--- src/rtl/cpu16_fetch.sv ---
// Instruction fetch stage: holds the PC, reads IMEM over req/ack, hands IR to decode.
// Optional halt-on-opcode-F support is enabled by defining CPU16_FETCH_HALT_EN.
module cpu16_fetch #(
  parameter int              PC_W     = 16,
  parameter logic [PC_W-1:0] RESET_PC = '0,
  parameter int              PC_STEP  = 1
) (
  input  logic            CLK,
  input  logic            RST_N,
  output logic            IMEM_REQ,
  output logic [PC_W-1:0] IMEM_ADDR,
  input  logic            IMEM_ACK,
  input  logic [15:0]     IMEM_RDATA,
  output logic [15:0]     IR,
  output logic            IR_VALID,
  input  logic            IR_READY,
  input  logic            BR_TAKE,
  input  logic [PC_W-1:0] BR_TARGET,
  output logic [PC_W-1:0] PC_OUT
);

  localparam logic [PC_W-1:0] STEP = PC_W'(PC_STEP);

`ifdef CPU16_FETCH_HALT_EN
  typedef enum logic [1:0] {S_REQ, S_HOLD, S_HALT} state_t;
`else
  typedef enum logic [1:0] {S_REQ, S_HOLD} state_t;
`endif

  state_t          r_state;
  logic [PC_W-1:0] r_pc;
  logic [PC_W-1:0] r_pc_out;
  logic [15:0]     r_ir;
  logic            r_ir_valid;

  logic            w_req;
  logic            w_ack;
  logic            w_accept;

  // NOTE: the request is masked while RST_N is low so a reset cycle never
  // advertises a fetch, and a late ACK for an abandoned request is ignored.
  assign w_req    = RST_N && (r_state == S_REQ);
  assign w_ack    = IMEM_ACK && w_req;
  assign w_accept = r_ir_valid && IR_READY;

  // NOTE: all state below uses non-blocking assignments so every register
  // samples the pre-edge values of its peers, independent of statement order.
  always_ff @(posedge CLK) begin
    if (!RST_N) begin
      r_state    <= S_REQ;
      r_pc       <= RESET_PC;
      r_pc_out   <= RESET_PC;
      r_ir       <= 16'h0000;
      r_ir_valid <= 1'b0;
    end else if (BR_TAKE) begin
      // A redirect drops any same-cycle ACK or handshake.
      r_pc       <= BR_TARGET;
      r_ir_valid <= 1'b0;
      r_state    <= S_REQ;
    end else begin
      case (r_state)
        S_REQ: begin
          if (w_ack) begin
            r_ir       <= IMEM_RDATA;
            r_ir_valid <= 1'b1;
            r_pc_out   <= r_pc;
            r_pc       <= r_pc + STEP;
            r_state    <= S_HOLD;
          end
        end
        S_HOLD: begin
          if (w_accept) begin
            r_ir_valid <= 1'b0;
`ifdef CPU16_FETCH_HALT_EN
            r_state    <= (r_ir[15:12] == 4'hF) ? S_HALT : S_REQ;
`else
            r_state    <= S_REQ;
`endif
          end
        end
`ifdef CPU16_FETCH_HALT_EN
        S_HALT: begin
          r_ir_valid <= 1'b0;
        end
`endif
        default: begin
          r_state    <= S_REQ;
          r_ir_valid <= 1'b0;
        end
      endcase
    end
  end

  assign IMEM_REQ  = w_req;
  assign IMEM_ADDR = r_pc;
  assign IR        = r_ir;
  assign IR_VALID  = r_ir_valid;
  assign PC_OUT    = r_pc_out;

endmodule

--- config.mk ---
export PLATFORM = ihp-sg13g2
export DESIGN_NAME = cpu16_fetch
export DESIGN_NICKNAME = d
export VERILOG_FILES = /design/src/rtl/cpu16_fetch.sv
export SDC_FILE = /design/constraint.sdc
export NUM_CORES = 1
export LEC_CHECK = 0
export BUFFER_PORTS_ARGS = -buffer_cell sg13g2_buf_1
export CAP_MARGIN = 30
export CORE_MARGIN = 20
export CORE_UTILIZATION = 55
export CTS_BUF_LIST = sg13g2_buf_16
export CTS_CLUSTER_SIZE = 8
export DETAILED_ROUTE_END_ITERATION = 10
export PLACE_DENSITY_LB_ADDON = 0.15
export SETUP_SLACK_MARGIN = 0.5
export SYNTH_ARGS = -nofsm -noshare
export SYNTH_HDL_FRONTEND = slang
export SYNTH_SLANG_ARGS = --single-unit
--- constraint.sdc ---
create_clock -name CLK -period 1.95 [get_ports CLK]
set_clock_uncertainty 0.1 [all_clocks]
set_input_delay 0.0975 -clock CLK [delete_from_list [all_inputs] [get_ports CLK]]
set_output_delay 0.0975 -clock CLK [all_outputs]
set_load 0.01 [all_outputs]
==> flow_summary.json, run 1 <==
{
  "status": "complete, no violations",
  "dp_hpwl_mm": 7.88,
  "dp.cells": 410,
  "fmax_mhz": 752,
  "syn2layout_area_growth_pct": 35.4,
  "power.leakage_nw": 125,
  "final_hold_viol_count": 0,
  "core-area_um2": 7380,
  "worst_slack_ps": 620,
  "netlist.area_leader.share_pct": 54.7,
  "clock_sinks": 49,
  "grt_setup_unrepaired": "no",
  "cts_tree": "done",
  "cp-end-kind": "flop",
  "crit_type": "flop to flop",
  "numCtsBuffers": 9,
  "fin_nets": 464,
  "p_int_mw": 2.15,
  "clockRootBuffer": "buf_16",
  "grt_pass1_vias": 2358,
  "critical_path_arrival_ps": 1260,
  "ys_seq_area_share_pct": 54.7,
  "die_area_um2": 16700,
  "synth-simple-area-share_pct": 19.0,
  "wl_metal3_mm": 4.45,
  "ir_drop_mv": 7.96,
  "p_sw_mw": 0.418,
  "nWellTaps": 0,
  "insertion_delay_ps": 160,
  "yosys.area.top_type": "dfrbpq_1",
  "power.density_nw_per_um2": 432,
  "num_rows": 22,
  "drt-initial-drc-count": 159,
  "netlist_area_um2": 4390,
  "synth_warnings": 1,
  "netSwitchingFraction_pct": 16.3,
  "viasPerCell": 5.49,
  "grt_max_degree": 9,
  "die_h_um": 129,
  "power_frac_seq_pct": 55.9,
  "ys_seq_elements": 49,
  "synth.distinct_cells": 28,
  "wl_per_cell_um": 23.5,
  "ios": 87,
  "relSlewSlack_pct": 87.1,
  "drc": 0,
  "yosysMostFrequentCell": "dfrbpq_1",
  "critPathMaxFanout": 6,
  "synth_compound_area_share_pct": 19.2,
  "final.min_clock_period_ps": 1330,
  "top_layer": "Metal5",
  "cap_violations": 0,
  "hold_path_class": "input port to flop",
  "post-place-ws_ps": 546,
  "avgSynthCellArea_um2": 16.4,
  "port_buffers": 86,
  "drive_gt1_share_pct": 3.47,
  "grt_usage_pct": 8.49,
  "r2r_slack_ps": 620,
  "wl_metal4_um": 294,
  "drv_fanout": 0,
  "clockBufferDepth": 2,
  "required_ps": 1880,
  "fin_crit_sh_pct": 68.2,
  "drtPass1Iterations": 5,
  "yosys-top-cells-area": "dfrbpq_1 (55%), a21oi_1 (9.3%), o21ai_1 (9.3%), nand2_1 (6.5%), xnor2_1 (2.3%)",
  "syn_inst": 268,
  "ant_nets": 0,
  "synth.area.mux_share_pct": 0,
  "synth-main-ff-cell": "dfrbpq_1",
  "metal2_length_mm": 5.41,
  "clkTransAtPathRegs_ps": 20,
  "fin_cells": 432,
  "grt_pass1_wl_mm": 15.6,
  "power_mw": 2.57,
  "synth_comb_area_leader": "compound AO/OA/AOI/OAI gates",
  "ctsResizeCount": 0,
  "die_x_um": 129,
  "worst_setup_path_start_kind": "flop",
  "gp_congestion": 0.538,
  "timing.hold.ws_ps": 9.03,
  "synthTopCellsByCount": "dfrbpq_1 (49), a21oi_1 (45), o21ai_1 (45)",
  "grt.overflow.total": 0,
  "pwr-share-clk_pct": 37.9,
  "final_max_slew_viol_count": 0,
  "worst_pin_slew_ps": 323,
  "cts_max_level": 3,
  "tns_ps": 0,
  "routed_wl_mm": 10.2,
  "initial_utilization_pct": 59.4,
  "antenna_found_initial": 0,
  "setup_viol": 0,
  "p_comb_share_pct": 6.2,
  "diodes": 0,
  "vias": 2372,
  "synth_xor_area_share_pct": 2.32
}
critical path: stages, from the launching register on:
cell and delay (ps):
dfrbpq_1 200, nand2b_1 150, buf_1 160, buf_1 150
nor3_1 220, xnor2_1 140, a21oi_1 80
registers in the layout (all words and copies together), names as in the netlist:
name,flops
r_state,1
IR,16
PC_OUT,16
IMEM_ADDR,16
placed cells by master, fill, tap and decap left out, types with 2 or more instances in the layout:
| cell type | netlist | final |
|---|---|---|
| and4_1 | 4 | 4 |
| dfrbpq_1 | 49 | 49 |
| tiehi | 1 | 49 |
| nor3_1 | 7 | 7 |
| xnor2_1 | 7 | 7 |
| nand3_1 | 5 | 5 |
| nor2_1 | 7 | 7 |
| dlygate4sd3_1 | 0 | 3 |
| nor2b_1 | 2 | 2 |
| nand4_1 | 8 | 8 |
| or2_1 | 2 | 2 |
| nand2_1 | 39 | 39 |
| buf_16 | 0 | 9 |
| nor4_1 | 2 | 2 |
| buf_1 | 11 | 115 |
| a21oi_1 | 45 | 45 |
| o21ai_1 | 45 | 45 |
| nand2b_1 | 5 | 5 |
| nand3b_1 | 2 | 2 |
| inv_1 | 7 | 14 |
| and2_1 | 2 | 2 |
| or3_1 | 2 | 2 |
worst paths after layout:
path / end / start / depth (start not counted)
worst max-delay path: IMEM_ADDR[6]$_SDFFE_PN0P_ / r_state[0]$_SDFFE_PP0P_ / 6
worst max register to register: IMEM_ADDR[6]$_SDFFE_PN0P_ / r_state[0]$_SDFFE_PP0P_ / 6
worst min-delay path: IMEM_ADDR[7]$_SDFFE_PN0P_ / BR_TARGET[7] / 3
worst min register to register: PC_OUT[11]$_SDFFE_PN0P_ / PC_OUT[11]$_SDFFE_PN0P_ / 2
what timing repair did:
action	CTS	global route
setup endpoints to repair	1	3
pin swaps	0	3
endpoints found under the hold margin	3	0
hold buffers	3	0
setup buffers	1	2
final cells by class:
class	instances	area, µm²
Tie cell	49	356
Multi-Input combinational cell	191	1780
Clock inverter	7	38.1
Clock buffer	9	408
Fill cell	315	1440
Timing Repair Buffer	120	922
Sequential cell	49	2400
Inverter	7	38.1
metrics by stage:
step / utilization [%] / cell area, µm²
after floorplan: - / 4740
after global placement: 73.1 / 5400
after detailed placement: 73.1 / 5400
after CTS: 80.0 / 5900
after global routing: 80.5 / 5940
final: 80.5 / 5940
cell families (layout without fill, tap and decap cells):
kind of cell	after synthesis	in the layout
flip-flops	49	49
buffers and inverters	27	143
other	1	49
XOR/XNOR	7	7
AO/OA/AOI/OAI	92	92
AND/OR/NAND/NOR	92	92
power by group through the flow:
stage	Combinational, mW	Sequential, mW	Clock, mW
floorplan	0.0825	1.45	0
global placement	0.148	1.44	0
detailed placement	0.151	1.44	0
CTS	0.158	1.43	0.985
global route	0.179	1.44	1.02
finish	0.160	1.43	0.971
metal layers:
metal / vias up / track usage (%)
Metal5: - / 0
Metal4: 2 / 0.0285
Metal3: 69 / 12.6
Metal2: 1052 / 22.5
Metal1: 1249 / -
Power figures use the tool's default switching activity.
==> run 2, diff against run 1 <==
--- a/config.mk
+++ b/config.mk
@@ -8,7 +8,7 @@
 export BUFFER_PORTS_ARGS = -buffer_cell sg13g2_buf_1
 export CAP_MARGIN = 30
 export CORE_MARGIN = 20
-export CORE_UTILIZATION = 55
+export CORE_UTILIZATION = 51
 export CTS_BUF_LIST = sg13g2_buf_16
 export CTS_CLUSTER_SIZE = 8
 export DETAILED_ROUTE_END_ITERATION = 10
==> constraint.sdc (replaced) <==
create_clock -name CLK -period 1.36 [get_ports CLK]
set_clock_uncertainty 0.1 [all_clocks]
set_input_delay 0.068 -clock CLK [delete_from_list [all_inputs] [get_ports CLK]]
set_output_delay 0.068 -clock CLK [all_outputs]
set_load 0.01 [all_outputs]
==> run 2 against run 1 <==
- clock power increased by 48%
- total power increased by 51%
- global-route usage increased by 0.69 points
- flip-flop and latch count unchanged
- register-to-register slack got worse by 460 ps
- via count increased by 21%
- utilization increased by 8.5 points
- combinational power increased by 140%
- non-clock buffer count increased by 55
- cell area increased by 20%
- count of clock-buffer cells in the layout unchanged
- routed wire length increased by 36%
==> flow_summary.json, run 2 (same netlist as run 1, synthesis figures left out) <==
{
  "die_area_um2": 17600,
  "grt_max_degree": 9,
  "drive_gt1_share_pct": 24.4,
  "dp_hpwl_mm": 8.19,
  "drtPass1Iterations": 4,
  "die_x_um": 133,
  "crit_chain": "nand4_1, buf_2, or3_1, o21ai_1, and4_1",
  "multi_input_area_um2": 2080,
  "initial_utilization_pct": 54.8,
  "final.min_clock_period_ps": 1200,
  "clock_sinks": 49,
  "clockBufferDepth": 2,
  "cp-end-kind": "flop",
  "syn2layout_area_growth_pct": 62.5,
  "nWellTaps": 0,
  "numCtsBuffers": 9,
  "antenna_found_initial": 0,
  "crit_type": "flop to flop",
  "num_rows": 23,
  "p_sw_mw": 0.705,
  "grt_pass1_vias": 2692,
  "ios": 87,
  "grt_setup_unrepaired": "yes",
  "layout_common_cells": "buf_1 (125), tiehi (49), o21ai_1 (45)",
  "p_comb_share_pct": 9.9,
  "r2r_end": "IMEM_ADDR[14]$_SDFFE_PN0P_",
  "core-area_um2": 8010,
  "final_max_slew_viol_count": 0,
  "power.density_nw_per_um2": 544,
  "r2r-start": "IMEM_ADDR[6]$_SDFFE_PN0P_",
  "clockRootBuffer": "buf_16",
  "clkTransAtPathRegs_ps": 20,
  "diodes": 0,
  "ff2ff_path_depth": 5,
  "worst_setup_path_start_kind": "flop",
  "setup_viol": 0,
  "drv_fanout": 0,
  "hold_path_class": "input port to flop",
  "wl_per_cell_um": 28.4,
  "worstHoldStart": "BR_TARGET[4]",
  "register_area_um2": 2420,
  "grt_pass1_wl_mm": 18.0,
  "insertion_delay_ps": 160,
  "cts_max_level": 3,
  "cpPeakStageDelay_ps": 190,
  "final_hold_viol_count": 0,
  "routed_wl_mm": 13.8,
  "hold-path-cell-count": 3,
  "layout_commonest_cell": "buf_1",
  "cts_tree": "done",
  "startpoint": "IMEM_ADDR[6]$_SDFFE_PN0P_",
  "vias": 2874,
  "relSlewSlack_pct": 91.2,
  "critPathMaxFanout": 4,
  "power.leakage_nw": 126,
  "port_buffers": 86,
  "power_frac_seq_pct": 53.0,
  "fin_nets": 519,
  "hold_end": "IMEM_ADDR[4]$_SDFFE_PN0P_",
  "fin_crit_sh_pct": 88.4,
  "cap_violations": 0,
  "viasPerCell": 5.90,
  "ant_nets": 0,
  "worst_pin_slew_ps": 220,
  "die_h_um": 133,
  "status": "complete, no violations",
  "critical_path_arrival_ps": 1140,
  "pwr-share-clk_pct": 37.1,
  "gp_congestion": 0.535,
  "p_int_mw": 3.17,
  "grt_usage_pct": 9.18,
  "worst_slack_ps": 158,
  "fmax_mhz": 832,
  "tns_ps": 0,
  "ir_drop_mv": 8.66,
  "critPathSlowestCell": "dfrbpq_2",
  "netSwitchingFraction_pct": 18.2,
  "drc": 0,
  "required_ps": 1300,
  "r2r_slack_ps": 160,
  "post-place-ws_ps": 138,
  "grt.overflow.total": 0,
  "drt-initial-drc-count": 239,
  "fill_cells": 238
}
run 2: stage by stage:
step           utilization [%]  area, µm²  power (mW)  hold WS, ps  instances
2_1_floorplan                -       5020        2.23         71.0        316
6_report                  89.0       7130        3.88         10.3        487
3_3_place_gp              70.3       5640        2.31          136        419
5_1_grt                   89.0       7130        3.97         15.4        487
4_1_cts                   84.0       6730        3.80         4.68        476
3_5_place_dp              70.4       5640        2.32          138        420
run 2: what timing repair did:
item                                    4_1_cts  5_1_grt
gates resized for setup                      29       49
endpoints found under the hold margin        18        0
setup buffers                                22       11
hold buffers                                 18        0
endpoints found under the setup margin       49       49
pin swaps                                    18       29
run 2: metal layers:
metal | GRT usage (%) | wire length, µm | up-vias | part of all wire (%)
Metal5 | 0 | 27 | - | 0.20
Metal4 | 0.107 | 1250 | 2 | 9.0
Metal3 | 13.3 | 5450 | 177 | 39
Metal2 | 24.8 | 7100 | 1331 | 51
Metal1 | - | - | 1364 | -
run 2: layout make-up:
| type | instances | area share (%) |
|---|---|---|
| Sequential cell | 49 | 33.9 |
| Multi-Input combinational cell | 191 | 29.2 |
| Timing Repair Buffer | 175 | 25.1 |
| Clock buffer | 9 | 5.73 |
| Tie cell | 49 | 4.99 |
| Inverter | 7 | 0.560 |
| Clock inverter | 7 | 0.534 |
run 2: worst max-delay path by stage:
stage	to	slack, ps
after global routing	IMEM_ADDR[9]$_SDFFE_PN0P_	120
after global placement	IMEM_ADDR[12]$_SDFFE_PN0P_	190
after CTS	IMEM_ADDR[6]$_SDFFE_PN0P_	260
after floorplan	IMEM_ADDR[14]$_SDFFE_PN0P_	250
final	IMEM_ADDR[14]$_SDFFE_PN0P_	160
after detailed placement	IMEM_ADDR[11]$_SDFFE_PN0P_	140
run 2: power groups by stage:
stage          sequential, mW  clock [mW]  combinational [mW]
2_1_floorplan            2.08           0               0.145
3_3_place_gp             2.07           0               0.237
3_5_place_dp             2.07           0               0.242
4_1_cts                  2.05        1.42               0.322
5_1_grt                  2.06        1.50               0.412
6_report                 2.05        1.44               0.385
run 2: critical path: cells and delay by family (launching register included):
kind,cells,cell delay [ps]
buf+inv,1,150
flops,1,190
compound gates,1,120
simple gates,3,520
==> run 3, diff against run 2 <==
--- a/config.mk
+++ b/config.mk
@@ -7,8 +7,10 @@
 export LEC_CHECK = 0
 export BUFFER_PORTS_ARGS = -buffer_cell sg13g2_buf_1
 export CAP_MARGIN = 30
+export CELL_PAD_IN_SITES_DETAIL_PLACEMENT = 1
+export CELL_PAD_IN_SITES_GLOBAL_PLACEMENT = 1
 export CORE_MARGIN = 20
-export CORE_UTILIZATION = 51
+export CORE_UTILIZATION = 40
 export CTS_BUF_LIST = sg13g2_buf_16
 export CTS_CLUSTER_SIZE = 8
 export DETAILED_ROUTE_END_ITERATION = 10
==> run 3 against run 2 <==
- clock power about the same
- register-to-register slack gained 20 ps
- final cell count unchanged
==> flow_summary.json, run 3 (same netlist as run 1, synthesis figures left out) <==
{
  "die_h_um": 145,
  "clkTransAtPathRegs_ps": 30,
  "clockRootBuffer": "buf_16",
  "critical_path_arrival_ps": 1130,
  "ios": 87,
  "syn2layout_area_growth_pct": 65.3,
  "use_metal2_pct": 23.3,
  "wl_per_cell_um": 30.9,
  "grt_pass1_vias": 2767,
  "ff2ff_path_depth": 5,
  "setup_viol": 0,
  "diodes": 0,
  "crit_type": "flop to flop",
  "power_mw": 3.91,
  "core-area_um2": 10200,
  "drt-initial-drc-count": 215,
  "drc": 0,
  "grtUsagemetal4_pct": 0,
  "status": "complete, no violations",
  "fin_crit_sh_pct": 87.1,
  "power.density_nw_per_um2": 539,
  "worstHoldStart": "BR_TARGET[10]",
  "grt_use_metal3_pct": 12.3,
  "hold_end": "IMEM_ADDR[10]$_SDFFE_PN0P_",
  "register_area_um2": 2420,
  "nWellTaps": 0,
  "grt_setup_unrepaired": "yes",
  "layout_common_cells": "buf_1 (124), tiehi (49), o21ai_1 (45)",
  "p_comb_share_pct": 10.4,
  "dp.cells": 417,
  "insertion_delay_ps": 160,
  "layout_commonest_cell": "buf_1",
  "die_area_um2": 20900,
  "ir_drop_mv": 8.09,
  "final.min_clock_period_ps": 1180,
  "final_max_slew_viol_count": 0,
  "p_sw_mw": 0.721,
  "grt_max_degree": 9,
  "hold-path-cell-count": 3,
  "crit_chain": "nand4_1, buf_2, or2_2, o21ai_1, and4_1",
  "relSlewSlack_pct": 90.1,
  "worst_pin_slew_ps": 248,
  "r2r_end": "IMEM_ADDR[14]$_SDFFE_PN0P_",
  "worst_slack_ps": 175,
  "cap_violations": 0,
  "antenna_found_initial": 0,
  "initial_utilization_pct": 42.9,
  "busiest_layer": "Metal2",
  "num_rows": 26,
  "clock_sinks": 49,
  "grt.overflow.total": 0,
  "power.leakage_nw": 186,
  "port_buffers": 86,
  "drv_fanout": 0,
  "post-place-ws_ps": 132,
  "tns_ps": 0,
  "fin_nets": 519,
  "clockBufferDepth": 2,
  "r2r-start": "IMEM_ADDR[1]$_SDFFE_PN0P_",
  "numCtsBuffers": 9,
  "drive_gt1_share_pct": 26.7,
  "worst_setup_path_start_kind": "flop",
  "fill_cells": 662,
  "drtPass1Iterations": 4,
  "fin_cells": 487,
  "final_hold_viol_count": 0,
  "dp_hpwl_mm": 9.10,
  "required_ps": 1300,
  "critPathMaxFanout": 4,
  "r2r_slack_ps": 180,
  "multi_input_area_um2": 2130,
  "routed_wl_mm": 15.0,
  "critPathSlowestCell": "dfrbpq_2",
  "viasPerCell": 5.81,
  "netSwitchingFraction_pct": 18.4,
  "ant_nets": 0,
  "pwr-share-clk_pct": 36.9,
  "cp-end-kind": "flop",
  "p_int_mw": 3.19,
  "fmax_mhz": 844,
  "cts_max_level": 3,
  "gp_congestion": 0.539,
  "cts_tree": "done",
  "grt_pass1_wl_mm": 20.2,
  "hold_path_class": "input port to flop",
  "vias": 2829,
  "power_frac_seq_pct": 52.6,
  "grt_usage_pct": 8.56,
  "cpPeakStageDelay_ps": 210,
  "die_x_um": 145
}
==> run 3: worst max-delay path, delay by kind of cell (launching register included) <==
family                 cells  cell delay (ps)
buffers and inverters      1              130
AO/OA/AOI/OAI              1              110
AND/OR/NAND/NOR            3              500
flip-flops                 1              210
==> run 3: timing repair <==
action,4_1_cts,5_1_grt
setup buffers,23,13
endpoints found under the setup margin,49,50
resized for setup,40,57
hold endpoints to repair,18,0
pin swaps,16,33
hold buffers,18,0
==> run 3: cell type report <==
type	instances	share of cell area (%)
Sequential cell	49	33.4
Clock buffer	9	5.63
Multi-Input combinational cell	191	29.4
Clock inverter	7	0.525
Timing Repair Buffer	175	25.6
Inverter	7	0.525
Tie cell	49	4.90
==> run 3: how the worst max path moves through the flow <==
stage,startpoint,endpoint,cells past startpoint
2_1_floorplan,IMEM_ADDR[1]$_SDFFE_PN0P_,IMEM_ADDR[14]$_SDFFE_PN0P_,4
6_report,IMEM_ADDR[1]$_SDFFE_PN0P_,IMEM_ADDR[14]$_SDFFE_PN0P_,5
3_3_place_gp,IMEM_ADDR[5]$_SDFFE_PN0P_,IMEM_ADDR[13]$_SDFFE_PN0P_,4
4_1_cts,IMEM_ADDR[0]$_SDFFE_PN0P_,IMEM_ADDR[14]$_SDFFE_PN0P_,5
3_5_place_dp,IMEM_ADDR[5]$_SDFFE_PN0P_,IMEM_ADDR[11]$_SDFFE_PN0P_,4
5_1_grt,IMEM_ADDR[1]$_SDFFE_PN0P_,IMEM_ADDR[14]$_SDFFE_PN0P_,5
==> run 3: per-stage QoR <==
stage	util, %	hold WS [ps]	cell area, µm²
6_report	70.8	8.49	7250
5_1_grt	70.8	17.6	7250
4_1_cts	66.2	0.896	6770
3_5_place_dp	54.9	141	5620
3_3_place_gp	54.9	141	5620
2_1_floorplan	-	71.0	5020
==> run 3: layer usage <==
| metal | part of all wire [%] | wire length (µm) |
|---|---|---|
| Metal3 | 39 | 5890 |
| Metal4 | 3.2 | 486 |
| Metal2 | 58 | 8670 |
| Metal5 | 0 | 0 |
==> run 3: power by group through the flow <==
stage / logic, mW / clock network, mW / registers (mW)
2_1_floorplan: 0.145 / 0 / 2.08
3_3_place_gp: 0.237 / 0 / 2.08
3_5_place_dp: 0.242 / 0 / 2.08
4_1_cts: 0.331 / 1.45 / 2.05
5_1_grt: 0.442 / 1.52 / 2.06
6_report: 0.408 / 1.44 / 2.06
